==> src/rtl/priority_interrupt_controller_pkg.sv <==
// priority_interrupt_controller_pkg: register map and shared sizes for the interrupt controller
package priority_interrupt_controller_pkg;
  localparam int INTC_MAX_SOURCES = 32;
  typedef enum logic [3:0] {
    PENDING = 4'h0,
    ENABLED = 4'h1,
    ACTIVE  = 4'h2,
    MODE    = 4'h3,
    CLAIM   = 4'h4,
    RAW     = 4'h5
  } intc_port_t;
endpackage

==> src/rtl/priority_interrupt_controller_if.sv <==
// priority_interrupt_controller_if: peripheral bus port of the interrupt controller
interface priority_interrupt_controller_if;
  logic        chip_select_i;
  logic [3:0]  addr_i;
  logic        read_enable_i;
  logic [31:0] read_data_o;
  logic [31:0] write_data_i;
  logic [3:0]  write_mask_i;
  modport master (output chip_select_i, addr_i, read_enable_i, write_data_i, write_mask_i, input read_data_o);
  modport slave (input chip_select_i, addr_i, read_enable_i, write_data_i, write_mask_i, output read_data_o);
endinterface

==> src/rtl/intc_find_first.sv <==
// intc_find_first: lowest-set-bit encoder returning {valid, index}
module intc_find_first
  import priority_interrupt_controller_pkg::*;
(
  input  logic [INTC_MAX_SOURCES-1:0] vec_i,
  output logic                        valid_o,
  output logic [4:0]                  idx_o
);
  assign valid_o = |vec_i;
  always_comb begin
    idx_o = '0;
    for (int i = INTC_MAX_SOURCES - 1; i >= 0; i--) if (vec_i[i]) idx_o = 5'(i);
  end
endmodule

==> src/rtl/priority_interrupt_controller.sv <==
// priority_interrupt_controller: level/edge interrupt sources with W1C pending and claim/complete.
// Defining INTC_SYNC_EN inserts a two-flop synchroniser ahead of the sampling flop.
module priority_interrupt_controller
  import priority_interrupt_controller_pkg::*;
#(
  parameter int NUM_SOURCES = 32
) (
  input  logic        clk_i,
  input  logic        reset_ni,
  input  logic [31:0] interrupt_i,
  output logic        interrupt_o,
  priority_interrupt_controller_if.slave bus
);
  localparam logic [31:0] SRC_MASK = 32'((64'd1 << NUM_SOURCES) - 64'd1);
  localparam logic [7:0]  NUM_ID   = 8'(NUM_SOURCES);
  logic [31:0] sampled_q, prev_q, pend_q, pend_d, en_q, en_d, mode_q, mode_d, insvc_q, insvc_d;
  logic [31:0] rdata_q, rdv, byte_m, pending, active, edge_set, claim_clr, cmp_clr, w1c, sync_in;
  logic        rd, wr, ff_valid, claim;
  logic [4:0]  ff_idx;
  logic [7:0]  cmp_id;
`ifdef INTC_SYNC_EN
  logic [31:0] sync1_q, sync2_q;
  always_ff @(posedge clk_i or negedge reset_ni)
    if (!reset_ni) begin
      sync1_q <= '0;
      sync2_q <= '0;
    end else begin
      sync1_q <= interrupt_i & SRC_MASK;
      sync2_q <= sync1_q;
    end
  assign sync_in = sync2_q;
`else
  assign sync_in = interrupt_i & SRC_MASK;
`endif
  assign byte_m = {{8{bus.write_mask_i[3]}}, {8{bus.write_mask_i[2]}},
                   {8{bus.write_mask_i[1]}}, {8{bus.write_mask_i[0]}}};
  assign rd = bus.chip_select_i & bus.read_enable_i;
  assign wr = bus.chip_select_i & (|bus.write_mask_i);
  assign pending = (mode_q & pend_q) | (~mode_q & sampled_q);
  assign active = pending & en_q & ~insvc_q;
  assign interrupt_o = |active;
  intc_find_first u_find_first (.vec_i(active), .valid_o(ff_valid), .idx_o(ff_idx));
  assign claim = rd && bus.addr_i == CLAIM && ff_valid;
  assign cmp_id = bus.write_data_i[7:0];
  always_comb begin
    w1c = (wr && bus.addr_i == PENDING) ? bus.write_data_i & byte_m & mode_q : '0;
    en_d = (wr && bus.addr_i == ENABLED) ? ((en_q & ~byte_m) | (bus.write_data_i & byte_m)) & SRC_MASK : en_q;
    mode_d = (wr && bus.addr_i == MODE) ? ((mode_q & ~byte_m) | (bus.write_data_i & byte_m)) & SRC_MASK : mode_q;
    edge_set = sampled_q & ~prev_q & mode_q;
    claim_clr = claim ? 32'd1 << ff_idx : '0;
    cmp_clr = (wr && bus.addr_i == CLAIM && bus.write_mask_i[0] && cmp_id != 8'd0 && cmp_id <= NUM_ID)
              ? 32'd1 << (cmp_id - 8'd1) : '0;
    // a new edge beats any clear, but switching a bit's mode drops its latched state
    pend_d = ((pend_q & ~w1c & ~claim_clr) | edge_set) & ~(mode_q ^ mode_d);
    insvc_d = (insvc_q & ~cmp_clr) | claim_clr;
  end
  always_comb begin
    rdv = '0;
    case (intc_port_t'(bus.addr_i))
      PENDING: rdv = pending;
      ENABLED: rdv = en_q;
      ACTIVE:  rdv = active;
      MODE:    rdv = mode_q;
      CLAIM:   rdv = ff_valid ? 32'(ff_idx) + 32'd1 : '0;
      RAW:     rdv = sampled_q;
      default: rdv = '0;
    endcase
  end
  always_ff @(posedge clk_i or negedge reset_ni)
    if (!reset_ni) begin
      sampled_q <= '0;
      prev_q    <= '0;
      pend_q    <= '0;
      en_q      <= '0;
      mode_q    <= '0;
      insvc_q   <= '0;
      rdata_q   <= '0;
    end else begin
      sampled_q <= sync_in;
      prev_q    <= sampled_q;
      pend_q    <= pend_d;
      en_q      <= en_d;
      mode_q    <= mode_d;
      insvc_q   <= insvc_d;
      rdata_q   <= rd ? rdv : rdata_q;
    end
  assign bus.read_data_o = rdata_q;
endmodule

==> src/flat_wrapper.sv <==
// flat-port wrapper written by rule: the top's interface ports become plain ports
module priority_interrupt_controller_flat import priority_interrupt_controller_pkg::*;
#(
  parameter int NUM_SOURCES = 32
)
  (clk_i, reset_ni, interrupt_i, interrupt_o, bus_chip_select_i, bus_addr_i, bus_read_enable_i, bus_write_data_i, bus_write_mask_i, bus_read_data_o);
  priority_interrupt_controller_if bus_i ();
  input  logic clk_i;
  input  logic reset_ni;
  input  logic [31:0] interrupt_i;
  output logic interrupt_o;
  input wire logic [$bits(bus_i.chip_select_i)-1:0] bus_chip_select_i;
  input wire logic [$bits(bus_i.addr_i)-1:0] bus_addr_i;
  input wire logic [$bits(bus_i.read_enable_i)-1:0] bus_read_enable_i;
  input wire logic [$bits(bus_i.write_data_i)-1:0] bus_write_data_i;
  input wire logic [$bits(bus_i.write_mask_i)-1:0] bus_write_mask_i;
  output wire logic [$bits(bus_i.read_data_o)-1:0] bus_read_data_o;
  assign bus_i.chip_select_i = bus_chip_select_i;
  assign bus_i.addr_i = bus_addr_i;
  assign bus_i.read_enable_i = bus_read_enable_i;
  assign bus_i.write_data_i = bus_write_data_i;
  assign bus_i.write_mask_i = bus_write_mask_i;
  assign bus_read_data_o = bus_i.read_data_o;
  priority_interrupt_controller #(.NUM_SOURCES(NUM_SOURCES)) u_core (.clk_i(clk_i), .reset_ni(reset_ni), .interrupt_i(interrupt_i), .interrupt_o(interrupt_o), .bus(bus_i));
endmodule
==> config.mk <==
export PLATFORM = asap7
export DESIGN_NAME = priority_interrupt_controller_flat
export DESIGN_NICKNAME = d
export VERILOG_FILES = /design/src/rtl/priority_interrupt_controller_pkg.sv /design/src/rtl/priority_interrupt_controller_if.sv /design/src/rtl/intc_find_first.sv /design/src/rtl/priority_interrupt_controller.sv /design/src/flat_wrapper.sv
export SDC_FILE = /design/constraint.sdc
export NUM_CORES = 1
export LEC_CHECK = 0
export ABC_AREA = 1
export BUFFER_PORTS_ARGS = -buffer_cell BUFx2_ASAP7_75t_R
export CAP_MARGIN = 20
export CORE_UTILIZATION = 55
export CORNER = BC
export DETAILED_ROUTE_END_ITERATION = 8
export GPL_ROUTABILITY_DRIVEN = 0
export HOLD_SLACK_MARGIN = 12.0
export MAX_ROUTING_LAYER = M5
export PLACE_DENSITY_LB_ADDON = 0.15
export REMOVE_ABC_BUFFERS = 1
export SETUP_SLACK_MARGIN = 10.0
export SYNTH_ARGS = -nofsm -noshare
export SYNTH_HDL_FRONTEND = slang
export SYNTH_SLANG_ARGS = --single-unit
==> constraint.sdc <==
# times in ps, capacitances in fF
create_clock -name clk_i -period 300 [get_ports clk_i]
set_input_delay 60 -clock clk_i [delete_from_list [all_inputs] [get_ports clk_i]]
set_output_delay 60 -clock clk_i [all_outputs]
set_load 2 [all_outputs]
==> results of run 1 <==
==> critical path, stage by stage (launching register included) <==
cell and delay [ps]:
DFFASRHQNx1 46, AND2x2 20, AO21x1 16, INVx1 10, AND3x1 23, NOR2x1 14, AND2x2 18, AND2x2 16
AND2x4 16, NAND2x2 8, BUFx6f 13, BUFx6f 11
==> per-stage QoR <==
stage	cells	util, %	total power (uW)	hold WS, ps	setup WS (ps)
detailed placement	1938	65.1	2090	39.3	-34.6
CTS	2133	71.0	3170	12.1	-50.6
floorplan	1538	-	1830	35.6	-61.6
global placement	1938	65.1	2080	38.1	-28.2
global route	2141	71.3	3270	12.3	-62.7
finish	2141	71.3	3190	16.7	-51.2
==> cell type report <==
cell class                      instances  area [um2]  area share [%]
Multi-Input combinational cell        836        89.8            37.1
Clock buffer                           47        7.42            3.07
Timing Repair Buffer                  418        34.2            14.1
Clock inverter                          2       0.146          0.0603
Inverter                              254        11.6            4.79
Tap cell                              136        3.97            1.64
Sequential cell                       224        84.9            35.1
Tie cell                              224        9.80            4.05
==> placed cells by master, fill, tap and decap left out, types with 4 or more instances in the layout <==
master	n
BUFx6f	18
BUFx2	243
NOR2x2	4
INVx2	21
AOI21x1	85
AND3x2	6
OR2x2	8
AND3x4	8
AO221x1	26
BUFx8	32
INVx3	8
BUFx12	4
AOI22x1	7
AND2x4	4
AO21x1	191
NAND2x2	12
OAI21x1	71
AND2x2	74
AO32x1	29
DFFASRHQNx1	224
NAND3x2	4
NAND3x1	40
AND3x1	64
OA22x2	25
NOR2x1	65
BUFx3	164
INVx1	227
NAND2x1	49
OA21x2	36
BUFx4	4
TIEHIx1	224
AND5x1	7
==> worst paths after layout <==
| kind | end | startpoint |
|---|---|---|
| worst max-delay path | interrupt_o | u_core.mode_q[10]$_DFF_PN0_ |
| worst min-delay path | u_core.sampled_q[23]$_DFF_PN0_ | interrupt_i[23] |
| worst max register to register | u_core.insvc_q[25]$_DFF_PN0_ | u_core.mode_q[31]$_DFF_PN0_ |
| worst min register to register | u_core.prev_q[18]$_DFF_PN0_ | u_core.sampled_q[18]$_DFF_PN0_ |
| max in group asynchronous | u_core.sampled_q[17]$_DFF_PN0_ | reset_ni |
| min in group asynchronous | u_core.sampled_q[27]$_DFF_PN0_ | reset_ni |
==> what timing repair did <==
item,CTS,global route
hold buffers,127,2
hold endpoints to repair,117,2
pin swaps,56,35
endpoints found under the setup margin,71,71
setup buffers,19,6
resized for setup,37,5
==> cell usage after synthesis, types with 3 or more instances <==
cell type	instances	area share, %
NAND3x1	44	3.7
AOI22x1	7	0.54
DFFASRHQNx1	224	45
AND2x2	75	3.5
INVx2	14	0.43
INVx1	235	5.5
BUFx6f	4	0.31
AOI221x1	3	0.32
NAND2x2	8	0.62
NAND2x1	53	2.5
AND2x4	3	0.23
AND4x1	3	0.16
AOI21x1	85	5.3
OR2x2	8	0.37
OA22x2	25	1.9
AND5x1	7	0.43
AO21x1	191	8.9
AO32x1	29	1.8
XOR2x2	3	0.26
NOR2x1	68	3.2
AND3x1	75	3.5
OA21x2	36	1.9
AO221x1	26	2.0
OAI21x1	71	4.4
INVx3	5	0.19
BUFx2	45	1.7
==> per-layer routing <==
metal  vias to the layer above  global-route usage (%)  routed length [um]
M6                           0                       -                   0
M2                        8516                    33.7                1590
M7                           -                       -                   0
M4                         129                    3.18                 716
M5                           0                    2.17                 120
M3                        1342                    31.6                2590
M1                        5605                       -                   -
==> sequential cells by signal, indices dropped and copies added (netlist names) <==
name	flops
u_core.bus.read_data_o	32
u_core.mode_q	32
u_core.en_q	32
u_core.prev_q	32
u_core.sampled_q	32
u_core.pend_q	32
u_core.insvc_q	32
==> cell families (layout without fill, tap and decap cells) <==
group | after synthesis | in the layout | synth area share, %
simple gates | 353 | 353 | 18.8
buf+inv | 306 | 721 | 8.28
flops | 224 | 224 | 45.0
compound gates | 479 | 479 | 27.5
xor+xnor | 4 | 4 | 0.348
other cells | 1 | 224 | 0.0232
==> report_power, final <==
part           internal (uW)  switching (uW)  total, uW
Sequential              1120             108       1230
Combinational            439             476        916
Clock                    631             417       1050
Total                   2190            1000       3190
==> impl_metrics.tcl, run 1 <==
set metrics [dict create \
    cts_sinks 224 \
    grt_max_degree 47 \
    grt_pass1_vias 14200 \
    area_growth_pct 28.2 \
    min_path_cells 4 \
    avgViaCountPerCell 7.28 \
    skew_ps 7.89 \
    final_area_um2 242 \
    synthCells 1367 \
    dp.final_hpwl_um 3580 \
    vdd_drop_max_mv 4.35 \
    clockBufferDepth 3 \
    die_h_um 20.5 \
    drt_iter0_drc 398 \
    totalWireLength_um 5010 \
    drcViolationCount 0 \
    cts-htree-levels 1 \
    pin_count 109 \
    cp.arrival_ps 291 \
    antenna_left 0 \
    finalSetupViolCount 70 \
    async_flop_share_pct 100 \
    grt_setup_unrepaired "yes" \
    start_util_pct 55.6 \
    nFillCells 1787 \
    startpoint_type "flip-flop" \
    core_um2 339 \
    timing.setup.tns_ps -2324 \
    post-route-min-period_ps 351 \
    setup_ws_ps -51.2 \
    place_area_um2 221 \
    cts-root-buf "BUFx4" \
    cp_data_required_time_ps 240 \
    final_layout_size_suffix_gt1_share_pct 34.1 \
    firstDrtPassIters 5 \
    die-width_um 20.5 \
    slew_viol_final 0 \
    cts_tree "done" \
    crit_type "flip-flop to output port" \
    overflow 0 \
    power-per-cell-area_nw_per_um2 13200 \
    slew_headroom_pct 64.7 \
    clock_latency_ps 78 \
    io_buffers 108 \
    synth_area_per_cell_um2 0.138 \
    syn_area_um2 189 \
    reg2reg_depth 22 \
    yosysSeqAreaShare_pct 45.0 \
    status "complete, but fails checks" \
    finalHoldViolCount 0 \
    p_leak_uw 0.132 \
    crit_path_max_fanout 3 \
    grt_usage_pct 18.9 \
    violations "negative setup slack" \
    synth_cell_types 40 \
    fmax_mhz 2850 \
    ys_warn_count 1 \
    cts_buffers 27 \
    hp-class "input port to flip-flop" \
    worst_setup_path_end_kind "output port" \
    wl_per_cell_um 2.34 \
    clk_pin_slew_worst_paths_ps 12 \
    diodes 0 \
    vias 15600 \
    fin_crit_sh_pct 117 \
    synth_ff_type "DFFASRHQNx1" \
    rows 68 \
    drv_cap 0 \
    die_area_um2 421 \
    grt_pass1_wl_um 7590 \
    nets 2061 \
    worst_pin_slew_ps 113 \
    r2r_slack_ps -43 \
    synth-seq-cells 224 \
]
Power figures use the tool's default switching activity.
==> run 2: changes to the inputs <==
--- a/config.mk
+++ b/config.mk
@@ -6,11 +6,10 @@
 export NUM_CORES = 1
 export LEC_CHECK = 0
 export ABC_AREA = 1
-export BUFFER_PORTS_ARGS = -buffer_cell BUFx2_ASAP7_75t_R
-export CAP_MARGIN = 20
-export CORE_UTILIZATION = 55
+export CORE_UTILIZATION = 58
 export CORNER = BC
 export DETAILED_ROUTE_END_ITERATION = 8
+export DONT_BUFFER_PORTS = 1
 export GPL_ROUTABILITY_DRIVEN = 0
 export HOLD_SLACK_MARGIN = 12.0
 export MAX_ROUTING_LAYER = M5
==> run 2 against run 1 <==
  * The run still ends with negative setup slack unresolved
  * Clock skew is 0.33 ps lower
  * Maximum frequency grew 0.87%
  * Critical path depth rose by 12
  * Via count fell by 0.36%
  * Sequential cell count stayed put
  * Sequential share of layout area increased by 0.12 points
  * Clock power fell by 13%
  * Critical endpoint is now u_core.insvc_q[25]$_DFF_PN0_
  * Highest routed layer unchanged
==> impl_metrics.tcl, run 2 (synthesized netlist as in run 1, its figures left out) <==
set metrics [dict create \
    grt_setup_unrepaired "yes" \
    crit_chain "BUFx3, INVx2, NOR2x1, OAI21x1, AOI21x1, OAI21x1, AOI21x1, OAI21x1, AOI21x1, OAI21x1, AOI21x1, OAI21x1, AOI21x1, OAI21x1, AOI21x1, OAI21x1, AOI21x1, OAI21x1, AOI21x1, NOR3x2, NAND3x2, BUFx3, OAI21x1" \
    firstDrtPassIters 4 \
    setup_ws_ps -48.2 \
    cts_buffers 27 \
    drcViolationCount 0 \
    drt_iter0_drc 360 \
    clk_pin_slew_worst_paths_ps 13 \
    cts_sinks 224 \
    die_area_um2 401 \
    crit_path_max_fanout 4 \
    timing.setup.tns_ps -2533 \
    core_um2 320 \
    p_int_uw 2050 \
    grt_pass1_vias 13900 \
    vias 15500 \
    m2_length_um 1520 \
    drv_cap 0 \
    die-width_um 20.0 \
    wl_per_cell_um 2.36 \
    cpPeakStageDelay_ps 49 \
    pin_count 109 \
    holdWs_ps 14.2 \
    die_h_um 20.0 \
    cp_data_required_time_ps 360 \
    p_comb_share_pct 29.5 \
    grt_usage_pct 19.3 \
    area_growth_pct 27.8 \
    pre_cts_slack_ps -40.0 \
    fmax_mhz 2870 \
    slew_viol_final 0 \
    highest_layer "M5" \
    hp-class "input port to flip-flop" \
    dp.final_hpwl_um 3360 \
    rows 66 \
    violations "negative setup slack" \
    avgViaCountPerCell 7.29 \
    p_sw_uw 985 \
    power_uw 3030 \
    clockBufferDepth 3 \
    clock_latency_ps 77 \
    power-per-cell-area_nw_per_um2 12600 \
    post-route-min-period_ps 348 \
    cp.arrival_ps 408 \
    route.m4.wl_um 713 \
    grt_max_degree 225 \
    fin_crit_sh_pct 116 \
    nets 2059 \
    place_inst 1824 \
    p_leak_uw 0.134 \
    cp_slowest_cell "DFFASRHQNx1" \
    start_util_pct 58.9 \
    crit_type "flip-flop to flip-flop" \
    skew_ps 7.57 \
    worst_pin_slew_ps 208 \
    final_layout_size_suffix_gt1_share_pct 33.7 \
    antenna_left 0 \
    totalWireLength_um 5040 \
    cts-root-buf "BUFx4" \
    vdd_drop_max_mv 3.72 \
    cts_tree "done" \
    p_clk_share_pct 30.0 \
    io_buffers 0 \
    power.share.switching_pct 32.5 \
    final_common_cell "BUFx2" \
    layout_common_cells "BUFx2 (233), INVx1 (229), DFFASRHQNx1 (224), TIEHIx1 (224), AO21x1 (190)" \
    cts-htree-levels 1 \
    path_common_cell "OAI21x1" \
    finalSetupViolCount 71 \
    dr_wl_m3_um 2670 \
    grt_pass1_wl_um 7550 \
    status "complete, but fails checks" \
    slew_headroom_pct 35.0 \
    overflow 0 \
    diodes 0 \
    worst_setup_path_end_kind "flip-flop" \
    startpoint_type "flip-flop" \
    path_delay_family "compound AO/OA/AOI/OAI gates" \
    finalHoldViolCount 0 \
    crit_buf_inv 3 \
    fin_cells 2132 \
    power_frac_seq_pct 40.4 \
]
## run 2: changes by cell type in the layout (fill, tap and decap cells not counted), moves of 2 or more
cell	previous run	this run
BUFx12	4	0
AND3x1	64	66
BUFx3	164	172
BUFx2	243	233
INVx2	21	19
INVx1	227	229
BUFx8	32	29
## run 2: worst register-to-register path, delay by kind of cell (launching register included)
kind,cells,stage delay (ps)
flops,1,49
simple gates,3,55
buf+inv,3,46
compound gates,17,183
## run 2: final timing paths
kind                                                end                     startpoint  slack [ps]  cells past startpoint
max                        u_core.insvc_q[25]$_DFF_PN0_    u_core.mode_q[30]$_DFF_PN0_         -48                     23
min                         u_core.pend_q[15]$_DFF_PN0_           bus_write_data_i[15]          14                      4
max reg2reg                u_core.insvc_q[25]$_DFF_PN0_    u_core.mode_q[30]$_DFF_PN0_         -48                     23
min reg2reg                  u_core.prev_q[5]$_DFF_PN0_  u_core.sampled_q[5]$_DFF_PN0_          37                      1
max in group asynchronous   u_core.prev_q[24]$_DFF_PN0_                       reset_ni         208                      4
min in group asynchronous    u_core.en_q[5]$_DFFE_PN0P_                       reset_ni          20                      4
## run 2: power by group through the flow
stage,Clock (uW),Sequential (uW),Combinational [uW]
CTS,908,1230,867
floorplan,0,1230,601
global placement,0,1240,757
finish,911,1230,896
global route,945,1230,933
detailed placement,0,1240,767
## run 2: what timing repair did
| action | in CTS | in global routing |
|---|---|---|
| setup buffers | 19 | 22 |
| hold endpoints to repair | 356 | 40 |
| setup endpoints to repair | 71 | 71 |
| pin swaps | 62 | 51 |
| hold buffers | 204 | 18 |
## run 2: cell type report
cell class	instances	area, um2
clock inverter	3	0.233
tie	224	9.80
tap	132	3.85
sequential	224	84.9
clock buffer	43	6.08
timing repair buffer	416	35.0
fill	1646	79.4
inverter	254	11.6
multi-input combinational	836	89.6
## run 2: metal layers
layer | vias up | global-route usage [%]
M7 | - | -
M6 | 0 | -
M5 | 0 | 2.30
M4 | 130 | 3.02
M3 | 1337 | 33.0
M2 | 8471 | 33.3
M1 | 5598 | -
## run 2: per-stage QoR
| stage | utilization [%] | instance area [um2] |
|---|---|---|
| 4_1_cts | 73.8 | 236 |
| 2_1_floorplan | - | 194 |
| 5_1_grt | 75.2 | 241 |
| 3_5_place_dp | 66.3 | 212 |
| 3_3_place_gp | 66.3 | 212 |
| 6_report | 75.2 | 241 |
==> run 3: changes to the inputs <==
--- a/config.mk
+++ b/config.mk
@@ -6,7 +6,8 @@
 export NUM_CORES = 1
 export LEC_CHECK = 0
 export ABC_AREA = 1
-export CORE_UTILIZATION = 58
+export CORE_ASPECT_RATIO = 0.5
+export CORE_UTILIZATION = 45
 export CORNER = BC
 export DETAILED_ROUTE_END_ITERATION = 8
 export DONT_BUFFER_PORTS = 1
==> run 3 against run 2 <==
  * The flow still finishes with violations (negative setup slack)
  * Routed wire length is 4.0% higher
  * Global-route usage is 3.3 points lower
  * Via count is 1.8% lower
  * Worst setup slack better by 5.1 ps
  * Sequential power hardly changed
  * Clock skew is 1.4 ps higher
  * Register-to-register slack better by 5 ps
  * Sequential share of layout area is 1.5 points higher
  * Total power is 3.5% lower
  * Maximum frequency is 1.5% higher
  * Critical path type unchanged
  * Critical endpoint is now u_core.pend_q[21]$_DFF_PN0_
  * Largest cell class unchanged
==> impl_metrics.tcl, run 3 (synthesized netlist as in run 1, its figures left out) <==
set metrics [dict create \
    nets 1942 \
    cts-htree-levels 1 \
    crit_path_max_fanout 4 \
    fin_cells 2005 \
    place_inst 1832 \
    multi_input_area_um2 89.4 \
    firstDrtPassIters 4 \
    vias 15300 \
    grt_pass1_wl_um 7750 \
    timing.setup.tns_ps -2236 \
    pre_cts_slack_ps -39.0 \
    cp_data_required_time_ps 348 \
    io_buffers 0 \
    cts_buffers 13 \
    layout_common_cells "INVx1 (228), DFFASRHQNx1 (224), TIEHIx1 (224)" \
    cts_tree "done" \
    p_comb_share_pct 29.4 \
    fin_util_pct 56.0 \
    clockBufferDepth 3 \
    drt_iter0_drc 471 \
    clk_pin_slew_worst_paths_ps 17 \
    rr_endpoint "u_core.pend_q[21]$_DFF_PN0_" \
    grt_setup_unrepaired "yes" \
    reg2reg_depth 22 \
    power-per-cell-area_nw_per_um2 12700 \
    hp-start "interrupt_i[16]" \
    finalHoldViolCount 0 \
    die_h_um 16.5 \
    final_layout_size_suffix_gt1_share_pct 29.1 \
    totalWireLength_um 5240 \
    timing.rr.start "u_core.mode_q[31]$_DFF_PN0_" \
    crit_chain "NOR2x1, INVx1, AOI21x1, AOI21x1, OAI21x1, AOI21x1, OAI21x1, AOI21x1, OAI21x1, AOI21x1, OAI21x1, AOI21x1, OAI21x1, AOI21x1, OAI21x1, AOI21x1, OAI21x1, AOI21x1, NOR3x2, NAND3x1, OAI21x1, AOI21x1" \
    core_um2 413 \
    setup_ws_ps -43.1 \
    dp.final_hpwl_um 3630 \
    p_clk_share_pct 28.8 \
    power_frac_seq_pct 41.8 \
    post-route-min-period_ps 343 \
    path_delay_family "compound AO/OA/AOI/OAI gates" \
    p_leak_uw 0.126 \
    worst_setup_path_end_kind "flip-flop" \
    nFillCells 2169 \
    status "complete, but fails checks" \
    hp-class "input port to flip-flop" \
    violations "negative setup slack" \
    crit_buf_inv 1 \
    vdd_drop_max_mv 4.97 \
    final_common_cell "INVx1" \
    die-width_um 31.0 \
    grt_usage_pct 16.0 \
    start_util_pct 45.6 \
    wl_per_cell_um 2.61 \
    skew_ps 8.97 \
    p_int_uw 1960 \
    slew_viol_final 0 \
    m2_length_um 1960 \
    cts_sinks 224 \
    cp.arrival_ps 392 \
    crit_type "flip-flop to flip-flop" \
    diodes 0 \
    min_path_cells 3 \
    r2r_slack_ps -43 \
    cp_slowest_cell "DFFASRHQNx1" \
    regArea_um2 84.9 \
    antenna_left 0 \
    power.share.switching_pct 33.1 \
    startpoint_type "flip-flop" \
    dr_wl_m3_um 2470 \
    grt_pass1_vias 13500 \
    path_common_cell "AOI21x1" \
    grt_max_degree 132 \
    p_sw_uw 968 \
    clock_latency_ps 66 \
    rows 53 \
    pin_count 109 \
    fmax_mhz 2910 \
    slew_headroom_pct 33.8 \
    worst_pin_slew_ps 212 \
    drv_cap 0 \
    overflow 0 \
    fin_crit_sh_pct 114 \
    area_growth_pct 22.7 \
    avgViaCountPerCell 7.61 \
    die_area_um2 510 \
    cpPeakStageDelay_ps 52 \
    finalSetupViolCount 71 \
    cts-root-buf "BUFx8" \
    drcViolationCount 0 \
    min_to "u_core.sampled_q[16]$_DFF_PN0_" \
    route.m4.wl_um 659 \
]
-- run 3: worst max path at each step --
stage	slack, ps	depth (start not counted)	startpoint	to
2_1_floorplan	-62	7	bus_addr_i[3]	u_core.pend_q[31]$_DFF_PN0_
3_3_place_gp	-34	22	u_core.mode_q[31]$_DFF_PN0_	u_core.pend_q[9]$_DFF_PN0_
3_5_place_dp	-39	22	u_core.mode_q[31]$_DFF_PN0_	u_core.pend_q[9]$_DFF_PN0_
4_1_cts	-42	22	u_core.mode_q[29]$_DFF_PN0_	u_core.pend_q[21]$_DFF_PN0_
5_1_grt	-56	22	u_core.mode_q[31]$_DFF_PN0_	u_core.pend_q[21]$_DFF_PN0_
6_report	-43	22	u_core.mode_q[31]$_DFF_PN0_	u_core.pend_q[21]$_DFF_PN0_
-- run 3: final cells by class --
| cell class | instances | share of cell area [%] |
|---|---|---|
| clock inverter | 2 | 0.0945 |
| tie | 224 | 4.23 |
| tap | 133 | 1.68 |
| multi-input combinational | 836 | 38.6 |
| timing repair buffer | 313 | 11.6 |
| sequential | 224 | 36.7 |
| clock buffer | 19 | 2.03 |
| inverter | 254 | 5.00 |
-- run 3: worst reg2reg max path: stages, from the launching register on --
cell	delay [ps]
DFFASRHQNx1	52
NOR2x1	16
INVx1	12
AOI21x1	12
AOI21x1	13
OAI21x1	9
AOI21x1	12
OAI21x1	9
AOI21x1	10
OAI21x1	9
AOI21x1	10
OAI21x1	9
AOI21x1	11
OAI21x1	9
AOI21x1	10
OAI21x1	9
AOI21x1	10
OAI21x1	11
AOI21x1	17
NOR3x2	23
NAND3x1	29
OAI21x1	14
AOI21x1	11
-- run 3: metrics by stage --
| stage | hold slack [ps] | power (uW) | cell area (um2) |
|---|---|---|---|
| after detailed placement | 40.3 | 2020 | 213 |
| final | 15.1 | 2930 | 231 |
| after global placement | 39.8 | 2010 | 213 |
| after floorplan | 35.6 | 1830 | 194 |
| after global routing | 12.1 | 3000 | 231 |
| after CTS | 12.3 | 2920 | 229 |
-- run 3: power groups by stage --
| stage | clock network [uW] | logic [uW] | registers (uW) |
|---|---|---|---|
| final | 844 | 861 | 1220 |
| after global routing | 876 | 898 | 1230 |
| after CTS | 845 | 847 | 1220 |
| after detailed placement | 0 | 774 | 1240 |
| after global placement | 0 | 763 | 1240 |
| after floorplan | 0 | 601 | 1230 |
-- run 3: layer usage --
layer / track usage (%) / up-vias / share of wire (%)
M3: 24.5 / 1199 / 47
M5: 1.91 / 0 / 2.9
M1: - / 5355 / -
M4: 2.70 / 143 / 13
M6: - / 0 / 0
M7: - / - / 0
M2: 30.7 / 8562 / 37
-- run 3: what timing repair did --
| item | 4_1_cts | 5_1_grt |
|---|---|---|
| hold buffers | 133 | 2 |
| setup endpoints to repair | 71 | 71 |
| endpoints found under the hold margin | 221 | 8 |
| pin swaps | 36 | 28 |
| setup buffers | 6 | 11 |
